### src/rtl/jstk_txn_scheduler_if.sv
`default_nettype none
// ============================================================================
// Module   : jstk_txn_scheduler_if
// Brief    : Colour-request, PmodJSTK and position/status signal bundle for
//            the joystick transaction scheduler.
// Revision : 1.0
// ============================================================================
interface jstk_txn_scheduler_if;
    logic        color_req;
    logic [23:0] color_data;
    logic        color_ack;
    logic        snd_rec;
    logic [39:0] din;
    logic        ss;
    logic [39:0] dout;
    logic [9:0]  xpos;
    logic [9:0]  ypos;
    logic [2:0]  buttons;
    logic        data_valid;
    logic        busy;
    logic        timeout_err;

    // Scheduler side
    modport slave (
        input  color_req, color_data, ss, dout,
        output color_ack, snd_rec, din, xpos, ypos, buttons,
               data_valid, busy, timeout_err
    );

    // Requester / PmodJSTK / consumer side
    modport master (
        output color_req, color_data, ss, dout,
        input  color_ack, snd_rec, din, xpos, ypos, buttons,
               data_valid, busy, timeout_err
    );
endinterface
`default_nettype wire

### src/rtl/jstk_txn_scheduler.sv
`default_nettype none
// ============================================================================
// Module   : jstk_txn_scheduler
// Brief    : Sequences PmodJSTK SPI transactions (periodic poll or colour
//            update), tracks SS to completion and decodes DOUT into X/Y/
//            button outputs. Define JSTK_SCHED_AVG_EN for two-sample X/Y
//            averaging.
// Revision : 1.0
// ============================================================================
module jstk_txn_scheduler #(
    parameter int CLK_HZ      = 12000000,
    parameter int POLL_HZ     = 10,
    parameter int TIMEOUT_CYC = 240000,
    parameter int GAP_CYC     = 12
) (
    input  wire logic           CLK,
    input  wire logic           RST,
    jstk_txn_scheduler_if.slave bus
);

    localparam int c_POLL_CYC = CLK_HZ / POLL_HZ;
    localparam int c_POLL_W   = (c_POLL_CYC > 1) ? $clog2(c_POLL_CYC) : 1;
    localparam int c_TO_W     = (TIMEOUT_CYC > 1) ? $clog2(TIMEOUT_CYC) : 1;
    localparam int c_GAP_W    = (GAP_CYC > 0) ? $clog2(GAP_CYC + 1) : 1;

    localparam logic [c_POLL_W-1:0] c_POLL_RELOAD = c_POLL_W'(c_POLL_CYC - 1);
    localparam logic [c_TO_W-1:0]   c_TO_LAST     = c_TO_W'(TIMEOUT_CYC - 1);
    localparam logic [c_GAP_W-1:0]  c_GAP_LAST    = c_GAP_W'(GAP_CYC);
    localparam logic [9:0]          c_MID         = 10'd512;
    localparam logic [7:0]          c_CMD_LED     = 8'h84;

    typedef enum logic [2:0] {
        ST_IDLE    = 3'd0,
        ST_START   = 3'd1,
        ST_XFER    = 3'd2,
        ST_CAPTURE = 3'd3,
        ST_GAP     = 3'd4
    } state_t;

    state_t                r_state;
    state_t                w_state_nxt;
    logic [c_POLL_W-1:0]   r_poll_cnt;
    logic                  r_poll_pend;
    logic [c_TO_W-1:0]     r_to_cnt;
    logic [c_GAP_W-1:0]    r_gap_cnt;
    logic                  r_ss_prev;
    logic [23:0]           r_color;
    logic                  r_color_ack;
    logic                  r_data_valid;
    logic                  r_timeout_err;
    logic [9:0]            r_xpos;
    logic [9:0]            r_ypos;
    logic [2:0]            r_buttons;

    logic                  w_poll_tick;
    logic                  w_to_hit;
    logic                  w_ss_rise;
    logic                  w_gap_done;
    logic                  w_take_color;
    logic                  w_leave_idle;
    logic                  w_capture;
    logic                  w_abort;
    logic [9:0]            w_x_raw;
    logic [9:0]            w_y_raw;
    logic                  w_unused;

    assign w_poll_tick = (r_poll_cnt == '0);
    assign w_to_hit    = (r_to_cnt == c_TO_LAST);
    assign w_ss_rise   = ~r_ss_prev & bus.ss;
    assign w_gap_done  = (r_gap_cnt == c_GAP_LAST);
    assign w_x_raw     = {bus.dout[9:8], bus.dout[23:16]};
    assign w_y_raw     = {bus.dout[25:24], bus.dout[39:32]};
    assign w_unused    = ^{bus.dout[31:26], bus.dout[15:10], bus.dout[7:3]};

    // Free-running poll timer; period is independent of transaction activity
    always_ff @(posedge CLK or posedge RST) begin
        if (RST) begin
            r_poll_cnt <= c_POLL_RELOAD;
        end else if (w_poll_tick) begin
            r_poll_cnt <= c_POLL_RELOAD;
        end else begin
            r_poll_cnt <= r_poll_cnt - 1'b1;
        end
    end

    // A tick coinciding with leaving IDLE must survive, hence tick wins
    always_ff @(posedge CLK or posedge RST) begin
        if (RST) begin
            r_poll_pend <= 1'b0;
        end else if (w_poll_tick) begin
            r_poll_pend <= 1'b1;
        end else if (w_leave_idle) begin
            r_poll_pend <= 1'b0;
        end
    end

    always_ff @(posedge CLK or posedge RST) begin
        if (RST) begin
            r_state <= ST_IDLE;
        end else begin
            r_state <= w_state_nxt;
        end
    end

    always_comb begin
        w_state_nxt  = r_state;
        w_take_color = 1'b0;
        w_leave_idle = 1'b0;
        w_capture    = 1'b0;
        w_abort      = 1'b0;
        case (r_state)
            ST_IDLE: begin
                if (bus.color_req) begin
                    w_take_color = 1'b1;
                    w_leave_idle = 1'b1;
                    w_state_nxt  = ST_START;
                end else if (r_poll_pend) begin
                    w_leave_idle = 1'b1;
                    w_state_nxt  = ST_START;
                end
            end
            ST_START: begin
                if (w_to_hit) begin
                    w_abort     = 1'b1;
                    w_state_nxt = ST_GAP;
                end else if (!bus.ss) begin
                    w_state_nxt = ST_XFER;
                end
            end
            ST_XFER: begin
                if (w_to_hit) begin
                    w_abort     = 1'b1;
                    w_state_nxt = ST_GAP;
                end else if (w_ss_rise) begin
                    w_state_nxt = ST_CAPTURE;
                end
            end
            ST_CAPTURE: begin
                w_capture   = 1'b1;
                w_state_nxt = ST_GAP;
            end
            ST_GAP: begin
                if (w_gap_done) begin
                    w_state_nxt = ST_IDLE;
                end
            end
            default: begin
                w_state_nxt = ST_IDLE;
            end
        endcase
    end

    // Timeout window spans START and XFER together
    always_ff @(posedge CLK or posedge RST) begin
        if (RST) begin
            r_to_cnt <= '0;
        end else if (w_leave_idle) begin
            r_to_cnt <= '0;
        end else if ((r_state == ST_START) || (r_state == ST_XFER)) begin
            r_to_cnt <= r_to_cnt + 1'b1;
        end
    end

    always_ff @(posedge CLK or posedge RST) begin
        if (RST) begin
            r_gap_cnt <= '0;
        end else if (r_state != ST_GAP) begin
            r_gap_cnt <= '0;
        end else begin
            r_gap_cnt <= r_gap_cnt + 1'b1;
        end
    end

    // SS idles high, so a reset value of 1 cannot fake a rising edge
    always_ff @(posedge CLK or posedge RST) begin
        if (RST) begin
            r_ss_prev <= 1'b1;
        end else begin
            r_ss_prev <= bus.ss;
        end
    end

    always_ff @(posedge CLK or posedge RST) begin
        if (RST) begin
            r_color       <= '0;
            r_color_ack   <= 1'b0;
            r_data_valid  <= 1'b0;
            r_timeout_err <= 1'b0;
        end else begin
            r_color_ack  <= w_take_color;
            r_data_valid <= w_capture;
            if (w_take_color) begin
                r_color <= bus.color_data;
            end
            if (w_abort) begin
                r_timeout_err <= 1'b1;
            end else if (w_capture) begin
                r_timeout_err <= 1'b0;
            end
        end
    end

`ifdef JSTK_SCHED_AVG_EN
    logic [9:0]  r_x_prev;
    logic [9:0]  r_y_prev;
    logic [10:0] w_x_sum;
    logic [10:0] w_y_sum;

    assign w_x_sum = {1'b0, r_x_prev} + {1'b0, w_x_raw};
    assign w_y_sum = {1'b0, r_y_prev} + {1'b0, w_y_raw};

    always_ff @(posedge CLK or posedge RST) begin
        if (RST) begin
            r_x_prev  <= c_MID;
            r_y_prev  <= c_MID;
            r_xpos    <= c_MID;
            r_ypos    <= c_MID;
            r_buttons <= '0;
        end else if (w_capture) begin
            r_x_prev  <= w_x_raw;
            r_y_prev  <= w_y_raw;
            r_xpos    <= w_x_sum[10:1];
            r_ypos    <= w_y_sum[10:1];
            r_buttons <= bus.dout[2:0];
        end
    end
`else
    always_ff @(posedge CLK or posedge RST) begin
        if (RST) begin
            r_xpos    <= c_MID;
            r_ypos    <= c_MID;
            r_buttons <= '0;
        end else if (w_capture) begin
            r_xpos    <= w_x_raw;
            r_ypos    <= w_y_raw;
            r_buttons <= bus.dout[2:0];
        end
    end
`endif

    // snd_rec decodes straight from state so an async reset drops it at once
    assign bus.snd_rec     = (r_state == ST_START);
    assign bus.busy        = (r_state != ST_IDLE);
    assign bus.din         = {c_CMD_LED, r_color, 8'h00};
    assign bus.color_ack   = r_color_ack;
    assign bus.data_valid  = r_data_valid;
    assign bus.timeout_err = r_timeout_err;
    assign bus.xpos        = r_xpos;
    assign bus.ypos        = r_ypos;
    assign bus.buttons     = r_buttons;

endmodule
`default_nettype wire

### src/flat_wrapper.sv
// flat-port wrapper written by rule: the top's interface ports become plain ports
module jstk_txn_scheduler_flat 
#(
    parameter int CLK_HZ      = 12000000,
    parameter int POLL_HZ     = 10,
    parameter int TIMEOUT_CYC = 240000,
    parameter int GAP_CYC     = 12
)
  (CLK, RST, bus_color_req, bus_color_data, bus_ss, bus_dout, bus_color_ack, bus_snd_rec, bus_din, bus_xpos, bus_ypos, bus_buttons, bus_data_valid, bus_busy, bus_timeout_err);
  jstk_txn_scheduler_if bus_i ();
  input  wire logic CLK;
  input  wire logic RST;
  input wire logic [$bits(bus_i.color_req)-1:0] bus_color_req;
  input wire logic [$bits(bus_i.color_data)-1:0] bus_color_data;
  input wire logic [$bits(bus_i.ss)-1:0] bus_ss;
  input wire logic [$bits(bus_i.dout)-1:0] bus_dout;
  output wire logic [$bits(bus_i.color_ack)-1:0] bus_color_ack;
  output wire logic [$bits(bus_i.snd_rec)-1:0] bus_snd_rec;
  output wire logic [$bits(bus_i.din)-1:0] bus_din;
  output wire logic [$bits(bus_i.xpos)-1:0] bus_xpos;
  output wire logic [$bits(bus_i.ypos)-1:0] bus_ypos;
  output wire logic [$bits(bus_i.buttons)-1:0] bus_buttons;
  output wire logic [$bits(bus_i.data_valid)-1:0] bus_data_valid;
  output wire logic [$bits(bus_i.busy)-1:0] bus_busy;
  output wire logic [$bits(bus_i.timeout_err)-1:0] bus_timeout_err;
  assign bus_i.color_req = bus_color_req;
  assign bus_i.color_data = bus_color_data;
  assign bus_i.ss = bus_ss;
  assign bus_i.dout = bus_dout;
  assign bus_color_ack = bus_i.color_ack;
  assign bus_snd_rec = bus_i.snd_rec;
  assign bus_din = bus_i.din;
  assign bus_xpos = bus_i.xpos;
  assign bus_ypos = bus_i.ypos;
  assign bus_buttons = bus_i.buttons;
  assign bus_data_valid = bus_i.data_valid;
  assign bus_busy = bus_i.busy;
  assign bus_timeout_err = bus_i.timeout_err;
  jstk_txn_scheduler #(.CLK_HZ(CLK_HZ), .POLL_HZ(POLL_HZ), .TIMEOUT_CYC(TIMEOUT_CYC), .GAP_CYC(GAP_CYC)) u_core (.CLK(CLK), .RST(RST), .bus(bus_i));
endmodule
### config.mk
export PLATFORM = asap7
export DESIGN_NAME = jstk_txn_scheduler_flat
export DESIGN_NICKNAME = d
export VERILOG_FILES = /design/src/rtl/jstk_txn_scheduler_if.sv /design/src/rtl/jstk_txn_scheduler.sv /design/src/flat_wrapper.sv
export SDC_FILE = /design/constraint.sdc
export NUM_CORES = 1
export LEC_CHECK = 0
export BUFFER_PORTS_ARGS = -buffer_cell BUFx4_ASAP7_75t_R
export CAP_MARGIN = 20
export CORE_MARGIN = 1
export CORE_UTILIZATION = 32
export CORNER = TC
export CTS_BUF_LIST = BUFx8_ASAP7_75t_R
export DETAILED_ROUTE_END_ITERATION = 8
export GPL_ROUTABILITY_DRIVEN = 0
export PLACE_DENSITY_LB_ADDON = 0.08
export SLEW_MARGIN = 30
export SYNTH_ARGS = -nofsm -noshare
export SYNTH_HDL_FRONTEND = slang
export SYNTH_SLANG_ARGS = --single-unit
### constraint.sdc
# times in ps, capacitances in fF
create_clock -name CLK -period 460 [get_ports CLK]
set_input_delay 0 -clock CLK [delete_from_list [all_inputs] [get_ports CLK]]
set_output_delay 0 -clock CLK [all_outputs]
set_load 1 [all_outputs]
# After elaboration in Yosys (flattened, before gate mapping)
# Cells that the tools add are included.
[totals]
word_cells = 62
output_inout_bits = 68
register_bits = 98
input_bits = 68
[classes]
n_bitwise = 2
n_reduce_logical = 9
mux = 24
add_sub_neg = 3
eq_ne = 11
[op_table]
columns = ["op", "count"]
rows = [
  ["18-bit two-way mux", 2],
  ["21-bit zero test", 1],
  ["21-bit two-way mux", 1],
  ["3-bit two-way mux", 7],
  ["21-bit by 1-bit subtractor with 21-bit output, second input constant", 1],
  ["18-bit by 1-bit adder with 18-bit output, second input constant", 1],
  ["18-bit == test, second input constant", 1],
  ["3-bit one-hot mux with 5 select lines", 1],
  ["1-bit two-way mux", 12],
  ["3-bit by 2-bit == test with 1-bit output, second input constant", 2],
  ["3-bit by 2-bit != test with 1-bit output, second input constant", 2],
  ["2-bit nonzero test", 3],
  ["4-bit by 1-bit adder with 4-bit output, second input constant", 1],
  ["4-bit == test, second input constant", 1],
  ["4-bit two-way mux", 1],
  ["4-bit AND reduction", 1],
  ["3-bit by 1-bit == test with 1-bit output, second input constant", 1],
  ["3-bit == test, second input constant", 1],
  ["3-bit zero test", 1],
  ["3-bit by 1-bit != test with 1-bit output, second input constant", 1],
  ["3-bit != test, second input constant", 1],
  ["3-bit nonzero test", 1],
  ["2-bit by 1-bit != test with 1-bit output, second input constant", 1],
  ["2-bit OR reduction", 1],
  ["3 further kinds", 3],
]

# Longest topological paths before layout
# Gate-level depths: netlist of run 1.
[logic_depth]
word_depth = 5
mapped_depth = 7
mapped_depth_nobuf = 5

# Worst setup path before layout of run 1
# OpenSTA, ideal clock, no wires.
[synth_path]
path_kind = "register -> register"
from = "register u_core.r_to_cnt[3]"
to = "register u_core.r_to_cnt[8]"
setup_time_ps = 19.9
synth_period_minus_slack_ps = 269.8
required_time_ps = 440.1
arrival_time_ps = 249.9
path_buffers = 1
stages_incl_launch_ff = 6
slack_ps = 190.2
path_cell_list = "DFFASRHQNx1 OR5x1 OR3x1 BUFx3 OAI21x1 AND3x2"
[synth_via]
elab_chain_len = 3
[synth_rtl]
columns = ["element", "line", "rtl"]
rows = [
  ["from (decl)", "jstk_txn_scheduler.sv:44", "logic [c_TO_W-1:0] r_to_cnt;"],
  ["from (signal assigned)", "jstk_txn_scheduler.sv:160", "r_to_cnt <= r_to_cnt + 1'b1;"],
  ["18-bit by 1-bit adder with 18-bit output", "jstk_txn_scheduler.sv:160", ""],
  ["18-bit two-way mux", "jstk_txn_scheduler.sv:159", "end else if ((r_state == ST_START) || (r_state == ST_XFER)) begin"],
  ["18-bit two-way mux", "jstk_txn_scheduler.sv:157", "end else if (w_leave_idle) begin"],
]
# No other way between the ends. The select of a mux whose other input is x is not followed.
# A chain may end at the register's enable or synchronous reset.

# Worst setup path in the final report of run 1
[layout_path]
from = "register u_core.r_state[1]"
to = "register u_core.r_to_cnt[17]"
[layout_via]
elab_chain_len = 3
elab_cells_between_ends = 7
classes_between = "eq/ne: 2; mux: 2; reduce/logical: 3"
[layout_rtl]
columns = ["element", "line", "rtl"]
rows = [
  ["from (decl)", "jstk_txn_scheduler.sv:40", "state_t r_state;"],
  ["from (signal assigned)", "jstk_txn_scheduler.sv:101", "r_state <= w_state_nxt;"],
  ["3-bit zero test (tied with other cells)", "jstk_txn_scheduler.sv:111", "case (r_state)"],
  ["1-bit two-way mux / 1-bit logical OR (equally long branches)", "jstk_txn_scheduler.sv:111, jstk_txn_scheduler.sv:159", ""],
  ["18-bit two-way mux / 2-bit nonzero test (equally long branches)", "-", ""],
]
# Several ways; a longest one is shown, not always the timed one.

==> impl_metrics.ini, run 1 <==
[layout]
n_fill_cell = 1099
finalNetCount = 774
layout-drive-gt1-share = 0.4360
stdcell_area_um2 = 92.71
diodes = 0
syn2layout_area_growth_pct = 32.70
fin_cells = 819

[synthesis]
yosys_warnings = 1
yosys_register_bits = 98
syn_inst = 458
syn_area_per_cell_um2 = 0.1525
async_flop_share = 1.000
synth-main-ff-cell = DFFASRHQNx1
synth_cell_type_count = 37
syn-cell-area_um2 = 69.87
yosysSeqAreaShare = 0.5317

[global_route]
track_usage = 0.06292
grt_pass1_vias = 4586
grt_max_degree = 63
grt-ovfl-total = 0
grt_pass1_wl_um = 2298

[die]
rows = 54
die_w_um = 16.78
core_um2 = 214.9
start_util = 0.3251
die_area_um2 = 281.4
io_pins = 136
die_y_um = 16.78

[power]
ir_drop_v = 0.002544
finalPower_w = 0.0009628
powerDensity_nw_per_um2 = 10390
p_leak_nw = 69.02

[cts]
htreeDepth = 3
post_cts_resized = 0
clk_pin_slew_ps = 19
cts_buffers = 9
clockRootBuffer = BUFx8
cts_buffer_depth = 2
cts_tree = built
insertion_delay_ps = 56
cts_sinks = 98
cts_setup_buffers = 0

[route]
dr.pass1.iters = 2
via_per_inst = 5.957
drc = 0
antenna_left = 0
wl_um = 1428
drt_iter0_markers = 77
wire_per_inst_um = 1.744
vias = 4879

[setup_path]
start_kind = register
arrival_ps = 399
r2r_slack_ps = 111
cp-end-kind = register
crit_required_ps = 510
critPathKind = reg -> reg
cp_max_fo = 27

[timing]
setup_viol = 0
fmax_mhz = 2862
drv_slew = 0
worst_slew_pin_slew_ps = 187.1
rsz0062_at_grt = no
final.min_clock_period_ps = 349.4
min_period_over_period = 0.7595
worst_slack_ps = 110.6
hold_viol_final = 0
setup_tns_ps = 0
max_slew_margin = 0.4153
fin_skew_ps = 3.450

[placed_design]
dp.cells = 748
hpwl_um = 984.2
port_buffers = 102
dp_worst_setup_slack_ps = 108.7
postPlaceCellArea_um2 = 85.83

[job]
max_cap_violations = 0

[outcome]
status = complete, no violations

[min_path]
hp-class = in -> reg
==> cell usage after synthesis, types with 2 or more instances <==
| library cell | number | area (um2) |
|---|---|---|
| AOI21x1 | 6 | 0.6998 |
| OAI21x1 | 12 | 1.400 |
| OA21x2 | 49 | 5.001 |
| NAND2x1 | 13 | 1.137 |
| XNOR2x2 | 14 | 2.245 |
| INVx1 | 67 | 2.931 |
| XOR2x2 | 7 | 1.123 |
| NAND3x1 | 2 | 0.3208 |
| AO21x1 | 6 | 0.5249 |
| AND5x1 | 3 | 0.3499 |
| AND4x1 | 4 | 0.4082 |
| OR2x4 | 4 | 0.4666 |
| OR4x1 | 6 | 0.6124 |
| AND3x1 | 19 | 1.662 |
| NOR2x1 | 5 | 0.4374 |
| DFFASRHQNx1 | 98 | 37.15 |
| OA211x2 | 7 | 0.8165 |
| BUFx6f | 3 | 0.4374 |
| BUFx3 | 4 | 0.3499 |
| OR3x1 | 36 | 3.149 |
| INVx2 | 2 | 0.1166 |
| AND2x2 | 17 | 1.487 |
| NOR3x1 | 2 | 0.3208 |
| OR5x1 | 6 | 0.6998 |
| OR2x2 | 28 | 2.449 |
| BUFx2 | 27 | 1.968 |
==> cells in the final DEF (no fill, tap or decap), types with 2 or more instances in the layout <==
cell type	instances
AND4x1	4
OA21x2	49
NAND3x1	2
NOR3x1	2
XNOR2x2	14
INVx2	3
OR3x1	36
AO21x1	6
DFFASRHQNx1	98
INVx1	66
OR5x1	6
OR2x4	4
XOR2x2	7
OAI21x1	12
OR2x2	28
INVx4	2
NOR2x1	5
OR4x1	6
TIEHIx1	100
OA211x2	7
TIELOx1	14
BUFx16f	2
AND5x1	3
BUFx4	102
AOI21x1	6
AND3x1	19
BUFx8	11
BUFx2	53
AND2x2	17
NAND2x1	13
==> flip-flops by register name, indices dropped and copies added (netlist names) <==
signal	cells
u_core.bus.buttons	3
u_core.bus.color_ack	1
u_core.bus.data_valid	1
u_core.bus.timeout_err	1
u_core.bus.xpos	10
u_core.bus.ypos	10
u_core.r_color	24
u_core.r_gap_cnt	4
u_core.r_poll_cnt	21
u_core.r_poll_pend	1
u_core.r_ss_prev	1
u_core.r_state	3
u_core.r_to_cnt	18
==> routing by layer <==
| layer | up-vias | GRT usage | wire (um) |
|---|---|---|---|
| M7 | - | 0 | 0 |
| M6 | 0 | 0 | 0 |
| M5 | 0 | 0.02492 | 63 |
| M4 | 69 | 0.01571 | 85 |
| M3 | 208 | 0.1186 | 659 |
| M2 | 2737 | 0.1508 | 619 |
| M1 | 1865 | - | - |
==> per-stage QoR <==
step                      hold WS, ps    util
after floorplan                -10.38       -
after CTS                       3.143  0.4277
final                           5.026  0.4314
after global placement          16.96  0.3993
after global routing            2.011  0.4314
after detailed placement        16.79  0.3993
==> cell families after synthesis <==
| family | Yosys count | share of synthesized area |
|---|---|---|
| compound gates | 85 | 0.1323 |
| xor+xnor | 21 | 0.04821 |
| buf+inv | 103 | 0.08306 |
| flops | 98 | 0.5317 |
| other cells | 2 | 0.001252 |
| simple gates | 149 | 0.2035 |
==> power by group <==
part           switching, W  leakage, nW  internal (W)  total [W]
sequential        0.0000348         17.1      0.000323   0.000358
clock             0.0000911         3.16     0.0000868   0.000178
combinational      0.000180         48.8      0.000247   0.000427
==> repair_timing <==
action / in CTS / in global routing
hold endpoints to repair: 60 / 8
hold buffers: 51 / 2
setup endpoints to repair: 0 / 0
==> final timing paths <==
kind,startpoint,end,cells after the start
max in group asynchronous,RST,u_core.bus.ypos[6],7
max reg2reg,u_core.r_state[1],u_core.r_to_cnt[17],5
max,u_core.r_state[1],u_core.r_to_cnt[17],5
min in group asynchronous,RST,u_core.r_poll_cnt[18],5
min,bus_dout[37],u_core.bus.ypos[5],4
min reg2reg,u_core.bus.timeout_err,u_core.bus.timeout_err,1
==> worst max-delay path, stage by stage (launching register included) <==
cell and delay [ps]:
DFFASRHQNx1 88, AND3x4 40, INVx2 34, AO21x1 81
OA211x2 70, AO21x2 26
==> layout make-up <==
class	count	area, um2	area share
repair buffers	159	15.15	0.1634
clock buffers	11	1.925	0.02076
inverters	69	3.076	0.03318
tie cells	114	4.986	0.05378
multi-input cells	255	26.83	0.2894
clock inverters	5	0.4520	0.004875
flip-flops and latches	98	37.15	0.4007
well taps	108	3.149	0.03397
No activity file was read; power rests on OpenSTA's default activity.
==> run 2, diff against run 1 <==
- clock period: 460 -> 326 ps (I/O delays scaled with it)
==> run 2 against run 1 <==
Combinational power rose by 44%. Worst setup slack worse by 74 ps. Power grew 40%. Core utilization is 0.095 points higher. Global-route usage shrank 0.16 points. Routed wire length is 2.0% lower. Final area rose by 0.22%. Sequential share of layout area fell by 0.088 points. Die area is the same. Clock power up 34%. Final cell count up 0.61%. Non-clock buffer count grew 6. Largest power group unchanged. Highest routed layer unchanged.
==> impl_metrics.ini, run 2 (synthesis results as in run 1) <==
[outcome]
status = complete, no violations

[setup_path]
cp-end-kind = output pin
cp_max_fo = 26
crit_required_ps = 326
cp_num_buf_inv = 3
max_stage_delay_ps = 89
critPathKind = reg -> out
arrival_ps = 289
crit_slowest_cell = DFFASRHQNx1
start_kind = register
rr_worst_depth = 5
cp_cell_sequence = AND3x4 -> INVx2 -> BUFx3 -> BUFx4
r2r_start = u_core.r_state[1]
r2r_end = u_core.r_to_cnt[4]
r2r_slack_ps = 37
crit_family = buffers and inverters

[timing]
worst_slew_pin_slew_ps = 191.0
rsz0062_at_grt = no
setup_viol = 0
min_period_over_period = 0.8862
final.min_clock_period_ps = 288.9
setup_tns_ps = 0
drv_slew = 0
fmax_mhz = 3461
hold_viol_final = 0
fin_skew_ps = 3.127
max_slew_margin = 0.4033

[route]
antenna_left = 0
wl_m4_um = 98
dr.pass1.iters = 2
drt-m2-wl_um = 598
wire_per_inst_um = 1.699
drc = 0
via_per_inst = 5.916
vias = 4875
route.m3.wl_um = 641
wl_um = 1400
drt_iter0_markers = 104

[global_route]
grt_pass1_vias = 4623
grtUsagem2 = 0.1476
grt_pass1_wl_um = 2276
grt_use_m3 = 0.1149
grt-ovfl-total = 0
top_usage_layer = M2
m4_usage = 0.01697
grt_max_degree = 54
track_usage = 0.06135

[cts]
cts_buffer_depth = 2
insertion_delay_ps = 55
ctsHoldBuffers = 51
htreeDepth = 3
cts_tree = built
cts_buffers = 9
clockRootBuffer = BUFx8
cts_setup_buffers = 0
clk_pin_slew_ps = 17
post_cts_resized = 0
cts_sinks = 98

[layout]
syn2layout_area_growth_pct = 32.99
layout_commonest_cell = BUFx4
diodes = 0
largest_reg_flops = 24
top_register = u_core.r_color
layout-drive-gt1-share = 0.4399
reg_top3 = u_core.r_color (24), u_core.r_poll_cnt (21), u_core.r_to_cnt (18)
fin_util = 0.4323
finalNetCount = 780
final_cell_mix = 102 x BUFx4, 100 x TIEHIx1, 98 x DFFASRHQNx1, 66 x INVx1, 51 x BUFx2

[power]
ir_drop_v = 0.003297
p_leak_nw = 69.27
powerDensity_nw_per_um2 = 14560

[die]
die_w_um = 16.78
die_y_um = 16.78
start_util = 0.3251
core_um2 = 214.9
io_pins = 136
die_area_um2 = 281.4
rows = 54

[placed_design]
hpwl_um = 979.8
port_buffers = 102

[job]
max_cap_violations = 0

[min_path]
hp-class = in -> async
[run 2: worst min-delay path: cells and delay by family]
kind	cells	cell delay, ps
buf+inv	3	101
[run 2: report_power, final]
part           internal, W  switching, W
Combinational     0.000356      0.000257
Sequential        0.000456     0.0000437
Clock             0.000120      0.000120
Total             0.000932      0.000421
[run 2: worst max-delay path by stage]
stage / startpoint / to / slack (ps) / depth (start not counted)
2_1_floorplan: u_core.r_to_cnt[3] / u_core.r_to_cnt[8] / 56 / 5
3_3_place_gp: u_core.r_state[1] / u_core.r_to_cnt[2] / 42 / 5
3_5_place_dp: u_core.r_state[1] / u_core.r_to_cnt[2] / 37 / 5
4_1_cts: u_core.r_state[1] / bus_busy / 36 / 4
5_1_grt: u_core.r_state[1] / u_core.r_to_cnt[4] / 24 / 5
6_report: u_core.r_state[1] / bus_busy / 37 / 4
[run 2: metal layers]
layer / share of wire / up-vias
M7: 0 / -
M6: 0 / 0
M5: 0.044 / 0
M4: 0.070 / 74
M3: 0.46 / 219
M2: 0.43 / 2706
M1: - / 1876
[run 2: final cells by class]
type,instances,area [um2]
Clock buffer,11,1.925
Clock inverter,4,0.5103
Fill cell,1103,122.0
Inverter,69,3.076
Multi-Input combinational cell,255,26.83
Sequential cell,98,37.15
Tap cell,108,3.149
Tie cell,114,4.986
Timing Repair Buffer,165,15.29
[run 2: through the flow]
stage,worst slack (ps),cells,instance area [um2],hold slack (ps),power (W)
after global routing,24.37,824,92.92,3.387,0.001408
final,37.11,824,92.92,3.210,0.001352
after global placement,41.57,758,86.77,17.47,0.001115
after floorplan,56.15,570,74.78,-10.38,0.0009075
after detailed placement,37.40,758,86.77,17.97,0.001115
after CTS,35.82,824,92.92,3.337,0.001368
==> run 3, diff against run 2 <==
==> constraint.sdc (replaced) <==
# times in ps, capacitances in fF
create_clock -name CLK -period 235 [get_ports CLK]
set_input_delay 23.5 -clock CLK [delete_from_list [all_inputs] [get_ports CLK]]
set_output_delay 23.5 -clock CLK [all_outputs]
set_load 1 [all_outputs]
==> run 3 against run 2 <==
The flow now finishes with violations (setup timing). Critical path depth up 2. Non-clock buffer count up 27. Final area rose by 5.6%. Core utilization increased by 2.4 points. Die area stayed put. Critical path type is now reg -> reg. Critical endpoint is now u_core.r_to_cnt[13].
==> impl_metrics.ini, run 3 (synthesis results as in run 1) <==
[global_route]
grt-ovfl-total = 0
track_usage = 0.06341
grt_pass1_wl_um = 2330
grt_pass1_vias = 4744
grt_max_degree = 73

[timing]
hold_viol_final = 0
max_slew_margin = 0.6425
setup_tns_ps = -341.2
final.min_clock_period_ps = 260.3
min_period_over_period = 1.108
worst_slew_pin_slew_ps = 114.4
fmax_mhz = 3842
setup_viol = 45
rsz0062_at_grt = yes
drv_slew = 0
fin_skew_ps = 3.643
worst_slack_ps = -25.26

[die]
die_y_um = 16.78
die_w_um = 16.78
die_area_um2 = 281.4
core_um2 = 214.9
io_pins = 136
rows = 54
start_util = 0.3251

[cts]
cts_buffers = 9
cts_tree = built
cts_sinks = 98
insertion_delay_ps = 56
clockRootBuffer = BUFx8
htreeDepth = 3
clk_pin_slew_ps = 19
cts_buffer_depth = 2

[power]
clkPwrFrac = 0.157
internal_power_w = 0.001392
powerDensity_nw_per_um2 = 20640
seq_power_share = 0.336
comb_power_share = 0.507
ir_drop_v = 0.005741
power.net_switching_w = 0.0006329
switching_share = 0.3126
p_leak_nw = 83.12

[placed_design]
port_buffers = 102
dp.cells = 806
hpwl_um = 1077
dp_worst_setup_slack_ps = -22.94

[setup_path]
cp-startpoint = u_core.r_to_cnt[0]
cp_cell_sequence = BUFx3 -> OR2x6 -> OR5x1 -> BUFx3 -> NOR2x1 -> OA211x2
arrival_ps = 298
cp_max_fo = 5
rr_worst_depth = 6
crit_required_ps = 273
path_common_cell = BUFx3
cp-end-kind = register
critPathKind = reg -> reg
r2r_start = u_core.r_to_cnt[0]
crit_slowest_cell = DFFASRHQNx1
r2r_end = u_core.r_to_cnt[13]
max_stage_delay_ps = 65
r2r_slack_ps = -25
start_kind = register

[route]
antenna_left = 0
dr.pass1.iters = 3
vias = 5044
via_per_inst = 5.927
drc = 0
wire_per_inst_um = 1.750
wl_um = 1489
drt_iter0_markers = 79

[layout]
layout-drive-gt1-share = 0.4764
reg_top3 = u_core.r_color (24), u_core.r_poll_cnt (21), u_core.r_to_cnt (18)
largest_reg_flops = 24
syn2layout_area_growth_pct = 40.42
diodes = 0
fin_cells = 851
top_register = u_core.r_color
finalNetCount = 807
fin_util = 0.4565
final_cell_mix = 100 x TIEHIx1, 100 x BUFx4, 98 x DFFASRHQNx1, 69 x BUFx3, 64 x INVx1

[outcome]
violations = setup timing
status = finished with violations

[job]
max_cap_violations = 0

[min_path]
hp-class = in -> async
run 3: power groups by stage:
stage | Clock, W | Combinational (W) | Sequential (W)
6_report | 0.000319 | 0.00103 | 0.000680
5_1_grt | 0.000344 | 0.00108 | 0.000686
4_1_cts | 0.000326 | 0.000964 | 0.000682
3_5_place_dp | 0 | 0.000923 | 0.000694
3_3_place_gp | 0 | 0.000921 | 0.000693
2_1_floorplan | 0 | 0.000569 | 0.000694
run 3: critical path: cells and delay by family, from the launching register on:
family	cells	cell delay [ps]
simple gates	3	97
compound gates	1	25
buf+inv	2	54
flops	1	65
run 3: repair_timing:
action / 4_1_cts / 5_1_grt
gates cloned: 0 / 4
endpoints found under the hold margin: 2 / 0
pin swaps: 20 / 18
hold buffers: 2 / 0
gates resized for setup: 11 / 25
setup buffers: 10 / 14
setup endpoints to repair: 27 / 53
run 3: layout make-up:
type	count	area (um2)
fillers	1114	116.8
flip-flops and latches	98	37.15
multi-input cells	255	27.82
repair buffers	192	19.57
tie cells	114	4.986
inverters	69	3.149
well taps	108	3.149
clock buffers	9	1.575
clock inverters	6	0.7144
run 3: metal layers:
metal,track usage,routed length [um],share of wire
M7,0,0,0
M6,0,0,0
M5,0.02406,66,0.044
M4,0.01961,114,0.077
M3,0.1150,676,0.45
M2,0.1551,631,0.42
run 3: worst max-delay path by stage:
stage | endpoint | slack (ps) | depth (start not counted)
floorplan | u_core.r_to_cnt[8] | -27 | 5
global placement | u_core.r_to_cnt[17] | -20 | 5
detailed placement | u_core.r_to_cnt[16] | -23 | 5
CTS | u_core.r_to_cnt[17] | -23 | 6
global route | u_core.r_to_cnt[13] | -29 | 6
finish | u_core.r_to_cnt[13] | -25 | 6
run 3: metrics by stage:
stage               hold slack, ps  power (W)  area [um2]
CTS                          5.173   0.001972       95.70
floorplan                    13.12   0.001263       75.33
finish                       4.395   0.002025       98.11
global route                 4.371   0.002106       98.11
global placement             41.11   0.001614       91.81
detailed placement           40.67   0.001616       91.81
